$ cat src/rtl/pc_redirect_unit.sv
// +--------------------------------------------------------------------------+
// | pc_redirect_unit: architectural PC, branch redirect, flush and halt.     |
// | Optional branch statistics counter: define BRANCH_STATS_EN.              |
// | Rev 1.0                                                                  |
// +--------------------------------------------------------------------------+
`default_nettype none

module pc_redirect_unit #(
  parameter int               PC_W     = 8,
  parameter int               PC_STEP  = 4,
  parameter logic [PC_W-1:0]  RESET_PC = 8'h00
) (
  input  logic            clk,
  input  logic            reset,
  input  logic            stall_i,
  input  logic            halt_i,
  input  logic            ex_valid_i,
  input  logic            ex_branch_i,
  input  logic            ex_zero_i,
  input  logic [PC_W-1:0] branch_target_i,
  output logic [PC_W-1:0] pc_o,
  output logic            fetch_valid_o,
  output logic            flush_ifid_o,
  output logic            flush_idex_o,
  output logic            misalign_o,
`ifdef BRANCH_STATS_EN
  output logic            halted_o,
  output logic [15:0]     taken_cnt_o
`else
  output logic            halted_o
`endif
);

  typedef enum logic [1:0] {
    RUN    = 2'd0,
    BUBBLE = 2'd1,
    HALT   = 2'd2
  } state_t;

  state_t          state_q;
  state_t          state_d;
  logic [PC_W-1:0] pc_q;
  logic [PC_W-1:0] pc_d;
  logic            misalign_q;
  logic            misalign_d;
  logic            first_q;
  logic            take;
  logic            bad;
  logic            redirect;
  logic            flush;

  assign take = ex_valid_i & ex_branch_i & ex_zero_i;
  assign bad  = take & (branch_target_i[1:0] != 2'b00);

  always_comb begin
    state_d    = state_q;
    pc_d       = pc_q;
    misalign_d = misalign_q;
    flush      = 1'b0;
    redirect   = 1'b0;
    case (state_q)
      RUN, BUBBLE: begin
        if (take) begin
          flush = 1'b1;
          if (bad) begin
            misalign_d = 1'b1;
            state_d    = HALT;
          end else begin
            redirect = 1'b1;
            pc_d     = branch_target_i;
            state_d  = BUBBLE;
          end
        end else if (state_q == BUBBLE) begin
          // The bubble exists only while imem reads the target; decode is empty.
          state_d = RUN;
        end else if (halt_i) begin
          state_d = HALT;
        end else if (!stall_i) begin
          pc_d = pc_q + PC_W'(PC_STEP);
        end
      end
      default: begin
        state_d = HALT;
      end
    endcase
  end

  always_ff @(posedge clk or negedge reset) begin
    if (!reset) begin
      state_q    <= RUN;
      pc_q       <= RESET_PC;
      misalign_q <= 1'b0;
      first_q    <= 1'b1;
    end else begin
      state_q    <= state_d;
      pc_q       <= pc_d;
      misalign_q <= misalign_d;
      first_q    <= 1'b0;
    end
  end

  // Flushes are gated by reset so an asynchronous reset kills a redirect at once.
  assign flush_ifid_o  = flush & reset;
  assign flush_idex_o  = flush & reset;
  assign pc_o          = pc_q;
  assign fetch_valid_o = (state_q == RUN) & ~first_q;
  assign misalign_o    = misalign_q;
  assign halted_o      = (state_q == HALT);

`ifdef BRANCH_STATS_EN
  logic [15:0] taken_cnt;

  always_ff @(posedge clk or negedge reset) begin
    if (!reset) begin
      taken_cnt <= 16'h0000;
    end else if (redirect && (taken_cnt != 16'hFFFF)) begin
      taken_cnt <= taken_cnt + 16'h0001;
    end
  end

  assign taken_cnt_o = taken_cnt;
`endif

endmodule

`default_nettype wire

$ cat config.mk
export PLATFORM = ihp-sg13g2
export DESIGN_NAME = pc_redirect_unit
export DESIGN_NICKNAME = d
export VERILOG_FILES = /design/src/rtl/pc_redirect_unit.sv
export SDC_FILE = /design/constraint.sdc
export NUM_CORES = 1
export LEC_CHECK = 0
export ABC_AREA = 1
export BUFFER_PORTS_ARGS = -buffer_cell sg13g2_buf_2
export CAP_MARGIN = 20
export CORE_AREA = 18 18 81 84
export DETAILED_ROUTE_END_ITERATION = 10
export DIE_AREA = 0 0 99 102
export PLACE_DENSITY = 0.55
export SYNTH_ARGS = -nofsm -noshare
export SYNTH_HDL_FRONTEND = slang
export SYNTH_SLANG_ARGS = --single-unit
$ cat constraint.sdc
create_clock -name clk -period 0.93 [get_ports clk]
set_input_delay 0.2325 -clock clk [delete_from_list [all_inputs] [get_ports clk]]
set_output_delay 0.2325 -clock clk [all_outputs]
set_load 0.05 [all_outputs]
After elaboration in Yosys (flattened, before gate mapping)
Index checks and enable logic that the tools add are counted.
- add/subtract/negate cells: 1
- multiply operators: 0
- div/mod/pow operators: 0
- $lt $le $gt $ge: 0
- equal/unequal tests: 7
- shift-type cells: 0
- muxes and demuxes: 12
- bitwise logic cells: 6
- reductions and logical operators: 5
- operators with widths (kind ; number):
    two-way mux 8 bit ; 5
    two-way mux 2 bit ; 5
    adder 8 x 3 -> 8 bit (second input constant) ; 1
    AND 1 bit ; 5
    AND reduction 5 bit ; 1
    inequality test 2 x 1 -> 1 bit (second input constant) ; 2
    inequality test 2 bit (second input constant) ; 2
    inequality test 4 bit (second input constant) ; 1
    AND reduction 3 bit ; 1
    equality test 2 x 1 -> 1 bit (second input constant) ; 1
    equality test 2 bit (second input constant) ; 1
    zero test 2 bit ; 1
    two-way mux 1 bit ; 2
    nonzero test 2 bit ; 1
    OR reduction 2 bit ; 1
    inverter 1 bit ; 1
- flip-flop bits (word level): 12
- latch bits: 0
- bits in writable memories: 0
- ROM bits: 0
- output and inout bits: 13
- memories: 0

Longest topological paths before layout
Gate-level depths: netlist of run 1.
- depth after elaboration: 6
- gate-level depth with buffers: 8

Worst setup path after synthesis of run 1
Ideal clock, no wire load.
- path kind: input to output
- start point: input port ex_valid_i
- end point: output port flush_ifid_o
- data arrival time: 1.073 ns
- data required time: 0.697 ns
- path slack: -0.375 ns
- stages: 5
- path buffers: 1
- cells stage by stage: nand2_2 -> nor2b_2 -> nand2_2 -> nor2b_1 -> buf_1
- longest elaborated chain between the ends: 5
- RTL lines (what ; line ; source):
    start, declared ; 17 ; input logic ex_valid_i,
    AND 1 bit (2 in a row) ; 52 ; assign take = ex_valid_i & ex_branch_i & ex_zero_i;
    two-way mux 1 bit ; 63 ; if (take) begin
    two-way mux 1 bit ; 61 ; case (state_q)
    AND 1 bit ; n/a ;
    end, declared ; 23 ; output logic flush_ifid_o,
Every way passes these cells.

Worst setup path after layout of run 1
- start point: register state_q[1]
- end point: output port halted_o
- longest elaborated chain between the ends: 1
- RTL lines (what ; line ; source):
    start, declared ; 40 ; state_t state_q;
    start signal, assigned ; 95 ; state_q <= state_d;
    equality test 2 bit ; 108 ; assign halted_o = (state_q == HALT);
    end, declared ; 30 ; output logic halted_o
Every way passes these cells.

==> flow_metrics.tcl, run 1 <==
set metrics [dict create \
    cts_htree_levels 1 \
    fillers 281 \
    ys.warnings.count 1 \
    postRouteAntennaNets 0 \
    worst_pin_slew_ns 0.1746 \
    wl_metal4_um 10 \
    post-route-min-period_ns 0.9293 \
    fin_nets 150 \
    crit_chain "inv_4 -> buf_1 -> nor2_1 -> buf_4" \
    ys_types 18 \
    overflow 0 \
    drv_slew 0 \
    row_count 17 \
    syn-instance-count 88 \
    finalSetupTns_ns 0 \
    drtIter0Drc 38 \
    cts_tree "done" \
    critPathKind "reg -> out" \
    wl_metal3_mm 1.145 \
    ys_seq_elements 12 \
    remaining_drc_errors 0 \
    synth_nets 103 \
    crit_buf_inv 3 \
    p_per_area_nw_per_um2 572.0 \
    r2r-start "state_q[1]" \
    wl_mm 2.628 \
    core_um2 4010 \
    grt_max_degree 9 \
    fp.dieW_um 99 \
    timing.final.crit_share_pct 99.92 \
    root_buffer "buf_2" \
    max_freq_mhz 1076 \
    arrival_ns 0.70 \
    crit_fanout 5 \
    area_growth_pct 37.06 \
    grt_first_pass_wirelength_mm 4.096 \
    syn_area_um2 1234 \
    grt_pass1_vias 659 \
    antenna_cells 0 \
    clock_skew_ns 0.002512 \
    gp_congestion 0.4789 \
    via_per_inst 4.903 \
    cp-startpoint "state_q[1]" \
    worstPathRequired_ns 0.70 \
    grt.total_usage_pct 3.776 \
    rsz0062_at_grt "true" \
    metal2Wirelength_mm 1.471 \
    critPathLaunchType "register" \
    dieArea_um2 10100 \
    ios 28 \
    ys_seq_area_share_pct 47.65 \
    die_h_um 102 \
    hold_buffers 0 \
    crit_slowest_cell "dfrbpq_2" \
    first_pass_iters 4 \
    post-route-util_pct 42.17 \
    tap_cells 0 \
    port_buffers 27 \
    whs_ns 0.2576 \
    clock_latency_ns 0.17 \
    grt_antenna_before_repair 0 \
    cp_top_family "buffers and inverters" \
    drv_fanout 0 \
    clk_pin_slew_ns 0.06 \
    cts_buffer_depth 2 \
    synth_area_per_cell_um2 14.02 \
    avgRoutedWirePerCell_um 19.61 \
    dr_total_vias 657 \
    initial_core_util_pct 30.77 \
    clock-sinks 12 \
    end_kind "output port" \
    setup_violations 0 \
    fin_ws_ns 0.0007399 \
    run_status "finished, final reports clean" \
    max_cap_viol_count 0 \
    peakVddDrop_v 0.004893 \
    hp-class "in -> reg" \
    layout-drive-gt1-share_pct 35.82 \
    place_ws_ns -0.03047 \
    slew_headroom_pct 93.04 \
    crit_path_max_incr_delay_ns 0.21 \
    cts_buffers 3 \
    p_leak_nw 148.6 \
    dp_hpwl_mm 2.044 \
    hold_viol 0 \
    holdCritStartpoint "halt_i" \
]
report_power, final:
part	internal, mW	switching [mW]
logic	0.0448	0.0483
registers	0.688	0.00770
clock network	0.0765	0.102
synth_stat cells:
master    count  share of area (%)
tiehi         1               0.59
nand2_2       5                4.4
dfrbpq_1     12                 48
a21oi_1       5                3.7
a21oi_2       1                1.2
nor2b_2       1                1.0
nor2_1        8                4.7
buf_1         1               0.59
xnor2_1       1                1.2
inv_1         7                3.1
inv_2         2                1.2
nand2_1      19                 11
nand3_1       9                6.6
buf_8         1                1.9
o21ai_1       4                2.9
nor2b_1       7                5.1
nand2b_1      2                1.5
nor3_1        2                1.5
cell families (layout without fill, tap and decap cells):
logic type / count (synthesis) / after routing / synth area share, %
buffers and inverters: 11 / 57 / 6.765
DFF: 12 / 12 / 47.65
and+or+nand+nor: 53 / 53 / 36.03
other: 1 / 1 / 0.5882
AOI/OAI and AO/OA: 10 / 10 / 7.794
xor gates and xnor gates: 1 / 1 / 1.176
cell type report:
cell class              count  area (µm²)  area share [%]
repair buffers             44       424.6           25.11
flip-flops and latches     12       593.3           35.09
multi-input cells          64       575.2           34.01
clock buffers               4       34.47           2.039
tie cells                   1       7.258          0.4292
inverters                   9       56.25           3.326
routing by layer:
metal / track usage, % / part of all wire [%] / vias to the layer above
Metal3: 5.983 / 44 / 2
Metal4: 0 / 0.38 / 0
Metal5: 0 / 0 / -
Metal2: 9.450 / 56 / 274
Metal1: - / - / 381
sequential cells by signal (all words and copies together), names as in the netlist:
| signal | count |
|---|---|
| first_q | 1 |
| misalign_o | 1 |
| pc_o | 8 |
| state_q | 2 |
placed cells by master, fill, tap and decap left out, drive strengths merged:
| cell type | Yosys | routed |
|---|---|---|
| nor3 | 2 | 2 |
| inv | 9 | 9 |
| nand2 | 24 | 24 |
| nand2b | 2 | 2 |
| nor2 | 8 | 8 |
| dfrbpq | 12 | 12 |
| nor2b | 8 | 8 |
| xnor2 | 1 | 1 |
| a21oi | 6 | 6 |
| o21ai | 4 | 4 |
| buf | 2 | 48 |
| tiehi | 1 | 1 |
| nand3 | 9 | 9 |
final timing paths:
path	endpoint	depth (start not counted)	slack (ns)
max in group asynchronous	pc_o[2]	2	0.45
min	state_q[1]	3	0.26
max	halted_o	4	0.0007
min in group asynchronous	state_q[0]	2	0.36
min reg2reg	misalign_o	2	0.29
max reg2reg	pc_o[6]	9	0.03
what timing repair did:
item                                   in CTS  in global routing
setup endpoints to repair                   3                  7
pin swaps                                   0                  3
endpoints found under the hold margin       0                  0
resized for setup                           9                  4
setup buffers                               6                  3
worst reg2reg max path, stage delays in order (launching register included):
cell and delay (ns):
dfrbpq_2 0.21, inv_4 0.04, buf_1 0.07, buf_1 0.07, nand3_1 0.08, nand2_1 0.06
nand2_2 0.11, nor2_2 0.08, nand2_1 0.05, nand2_1 0.03
metrics by stage:
stage               total power, mW  cell area, µm²  instances
floorplan                    0.7568            1257         88
global placement             0.7997            1528        122
detailed placement           0.7993            1528        122
CTS                          0.9744            1658        132
global route                  1.006            1691        134
finish                       0.9673            1691        134
No activity file was read; power rests on OpenSTA's default activity.
==> inputs of run 2 (changes only) <==
Settings changed: PLACE_DENSITY 0.55 to default.
==> flow_metrics.tcl, run 2 (same netlist as run 1, synthesis figures left out) <==
set metrics [dict create \
    setup_violations 3 \
    critPathKind "reg -> out" \
    run_status "complete, but fails checks" \
    drv_slew 0 \
    drv_fanout 0 \
    antenna_cells 0 \
    layout-drive-gt1-share_pct 36.72 \
    worst_pin_slew_ns 0.1153 \
    die_h_um 102 \
    clock_skew_ns 0.004973 \
    row_count 17 \
    wl_metal4_um 19 \
    metal2Wirelength_mm 1.526 \
    max_freq_mhz 1038 \
    critPathLaunchType "register" \
    finalSetupTns_ns -0.05458 \
    hp-class "in -> async" \
    fp.dieW_um 99 \
    slew_headroom_pct 95.40 \
    grt_first_pass_wirelength_mm 4.046 \
    tap_cells 0 \
    clk_pin_slew_ns 0.08 \
    cp_top_family "buffers and inverters" \
    via_per_inst 4.859 \
    dieArea_um2 10100 \
    postRouteAntennaNets 0 \
    mostFrequentLayoutCells "buf_2, nand2_1, buf_1" \
    clock-sinks 12 \
    fin_nets 144 \
    post-route-min-period_ns 0.9632 \
    initial_core_util_pct 30.77 \
    first_pass_iters 4 \
    rsz0062_at_grt "true" \
    cts_htree_levels 1 \
    core_um2 4010 \
    grt_pass1_vias 649 \
    crit_buf_inv 3 \
    hold_viol 0 \
    grt_antenna_before_repair 0 \
    max_cap_viol_count 0 \
    wl_metal3_mm 1.092 \
    dr_total_vias 622 \
    grt.total_usage_pct 3.734 \
    post-route-util_pct 40.77 \
    grt_max_degree 8 \
    area_growth_pct 32.50 \
    peakVddDrop_v 0.002867 \
    cts_buffers 3 \
    violations "negative setup slack" \
    crit_slowest_cell "dfrbpq_2" \
    root_buffer "buf_2" \
    place_area_um2 1501 \
    crit_path_max_incr_delay_ns 0.22 \
    cts_buffer_depth 2 \
    p_per_area_nw_per_um2 596.2 \
    gp_congestion 0.4553 \
    arrival_ns 0.73 \
    p_leak_nw 152.5 \
    avgRoutedWirePerCell_um 20.61 \
    remaining_drc_errors 0 \
    place_ws_ns -0.05665 \
    largest_reg_flops 8 \
    timing.final.crit_share_pct 103.6 \
    drtIter0Drc 86 \
    overflow 0 \
    stdcell_area_um2 1635 \
    whs_ns 0.2386 \
    cts_tree "done" \
    clock_latency_ns 0.17 \
    ios 28 \
    port_buffers 27 \
    dp_hpwl_mm 2.048 \
    crit_fanout 4 \
    wl_mm 2.638 \
    crit_chain "inv_4 -> buf_1 -> nor2_1 -> buf_4" \
    worstPathRequired_ns 0.70 \
    end_kind "output port" \
    fillers 276 \
    layout_commonest_cell "buf_2" \
    fin_ws_ns -0.03319 \
]
## run 2: worst reg2reg max path: stages (launching register included)
cell      delay (ns)
dfrbpq_2        0.21
inv_4           0.04
buf_2           0.08
nand3_1         0.07
nand2_1         0.06
nand2_2         0.10
buf_1           0.09
nand2_1         0.03
nand2_1         0.05
## run 2: layout make-up
class	instances	area, µm²	area share [%]
flip-flops and latches	12	593.3	36.29
repair buffers	38	377.4	23.09
tie cells	1	7.258	0.4440
multi-input cells	64	566.1	34.63
inverters	9	56.25	3.441
clock buffers	4	34.47	2.109
## run 2: what timing repair did
item / in CTS / in global routing
pin swaps: 0 / 1
endpoints found under the setup margin: 3 / 5
gates resized for setup: 9 / 3
setup buffers: 3 / 2
endpoints found under the hold margin: 0 / 0
hold buffers: 0 / 0
## run 2: metal layers
| metal | GRT usage (%) | vias up | part of all wire [%] |
|---|---|---|---|
| Metal3 | 5.537 | 5 | 41 |
| Metal2 | 9.826 | 251 | 58 |
| Metal1 | - | 366 | - |
| Metal4 | 0 | 0 | 0.72 |
| Metal5 | 0 | - | 0 |
## run 2: path summary, 6_finish.rpt
| check | slack [ns] | end | start | cells past startpoint |
|---|---|---|---|---|
| max | -0.03 | halted_o | state_q[1] | 4 |
| min | 0.24 | pc_o[0] | reset | 1 |
| max in group asynchronous | 0.51 | misalign_o | reset | 2 |
| min in group clk | 0.26 | pc_o[4] | branch_target_i[4] | 3 |
| min reg2reg | 0.29 | pc_o[0] | pc_o[0] | 1 |
| max reg2reg | 0.09 | pc_o[6] | state_q[1] | 8 |
## run 2: stage by stage
step,total power [mW],instances
floorplan,0.7568,88
global placement,0.7967,119
detailed placement,0.7976,119
CTS,0.9833,126
global route,1.010,128
finish,0.9747,128
## run 2: power by group
| part | internal, mW | switching, mW | total (mW) |
|---|---|---|---|
| clock | 0.0768 | 0.112 | 0.189 |
| sequential | 0.686 | 0.00813 | 0.694 |
| combinational | 0.0427 | 0.0485 | 0.0912 |
| total | 0.806 | 0.169 | 0.975 |
==> inputs of run 3 (changes only) <==
Settings changed: PLACE_DENSITY from default to 0.51, RECOVER_POWER from default to 25.
==> flow_metrics.tcl, run 3 (same netlist as run 1, synthesis figures left out) <==
set metrics [dict create \
    grt_antenna_before_repair 0 \
    arrival_ns 0.69 \
    cts_htree_levels 1 \
    area_growth_pct 37.65 \
    root_buffer "buf_2" \
    cts_buffers 3 \
    avgRoutedWirePerCell_um 21.40 \
    cts_tree "done" \
    crit_slowest_cell "dfrbpq_2" \
    clock_latency_ns 0.17 \
    post-route-util_pct 42.35 \
    overflow 0 \
    layout-drive-gt1-share_pct 37.59 \
    first_pass_iters 4 \
    core_um2 4010 \
    drv_slew 0 \
    hold_buffers 0 \
    worstPathRequired_ns 0.70 \
    clock_skew_ns 0.001809 \
    crit_path_max_incr_delay_ns 0.21 \
    crit_chain "inv_1 -> nand2_1 -> nor2b_2 -> buf_8" \
    grt_pass1_vias 700 \
    grt.total_usage_pct 4.099 \
    largest_reg_flops 8 \
    layout_commonest_cell "buf_2" \
    row_count 17 \
    antenna_cells 0 \
    peakVddDrop_v 0.002523 \
    worst_pin_slew_ns 0.2014 \
    whs_ns 0.2558 \
    remaining_drc_errors 0 \
    drv_fanout 0 \
    via_per_inst 5.113 \
    postRouteAntennaNets 0 \
    critPathLaunchType "register" \
    mostFrequentLayoutCells "buf_2, nand2_1, buf_1" \
    wl_mm 2.846 \
    initial_core_util_pct 30.77 \
    port_buffers 27 \
    fin_ws_ns 0.003766 \
    timing.final.crit_share_pct 99.60 \
    p_per_area_nw_per_um2 576.2 \
    drtIter0Drc 17 \
    crit_fanout 3 \
    fp.dieW_um 99 \
    setup_violations 0 \
    max_cap_viol_count 0 \
    clock-sinks 12 \
    max_freq_mhz 1080 \
    rsz0062_at_grt "true" \
    cts_buffer_depth 2 \
    end_kind "output port" \
    hp-class "in -> reg" \
    fin_nets 149 \
    p_leak_nw 151.8 \
    dieArea_um2 10100 \
    gp_congestion 0.4606 \
    place_ws_ns -0.05655 \
    dp_hpwl_mm 2.097 \
    ios 28 \
    run_status "finished, final reports clean" \
    dr_total_vias 680 \
    post-route-min-period_ns 0.9262 \
    tap_cells 0 \
    slew_headroom_pct 91.97 \
    finalSetupTns_ns 0 \
    clk_pin_slew_ns 0.08 \
    grt_max_degree 9 \
    grt_first_pass_wirelength_mm 4.428 \
    hold_viol 0 \
    die_h_um 102 \
    critPathKind "reg -> out" \
]
run 3: cell type report:
cell class	instances	area (µm²)
Fill cell	274	2312
Sequential cell	12	595.1
Multi-Input combinational cell	64	580.6
Timing Repair Buffer	43	424.6
Inverter	9	56.25
Clock buffer	4	34.47
Tie cell	1	7.258
run 3: power by group:
part | switching [mW] | internal, mW
clock network | 0.114 | 0.0768
logic | 0.0510 | 0.0430
registers | 0.00758 | 0.686
total | 0.173 | 0.806
run 3: worst paths after layout:
| kind | start | to | cells after the start | slack (ns) |
|---|---|---|---|---|
| min in group asynchronous | reset | pc_o[0] | 2 | 0.48 |
| max reg2reg | state_q[1] | pc_o[6] | 9 | 0.07 |
| max in group asynchronous | reset | pc_o[3] | 3 | 0.19 |
| min reg2reg | pc_o[1] | pc_o[1] | 1 | 0.29 |
| max | state_q[0] | fetch_valid_o | 4 | 0.004 |
| min | branch_target_i[4] | pc_o[4] | 3 | 0.26 |
run 3: critical path, delay by kind of cell (launching register included):
family                 cells  cell delay (ns)
buffers and inverters      2             0.16
flip-flops                 1             0.21
AND/OR/NAND/NOR            2             0.16
run 3: metrics by stage:
step | total power, mW | instances | instance area (µm²)
floorplan | 0.7568 | 88 | 1257
global placement | 0.7982 | 119 | 1504
detailed placement | 0.7991 | 119 | 1504
CTS | 0.9844 | 133 | 1664
global route | 1.011 | 133 | 1698
finish | 0.9785 | 133 | 1698
run 3: repair_timing:
| item | CTS | global route |
|---|---|---|
| setup buffers | 10 | 3 |
| setup endpoints to repair | 3 | 13 |
| hold endpoints to repair | 0 | 0 |
| pin swaps | 1 | 5 |
| resized for setup | 8 | 10 |
run 3: per-layer routing:
layer	vias to the layer above	part of all wire [%]	routed length (µm)	global-route usage [%]
Metal1	376	-	-	-
Metal5	-	0	0	0
Metal3	6	39	1111	5.946
Metal4	0	0.91	26	0
Metal2	298	60	1708	10.95
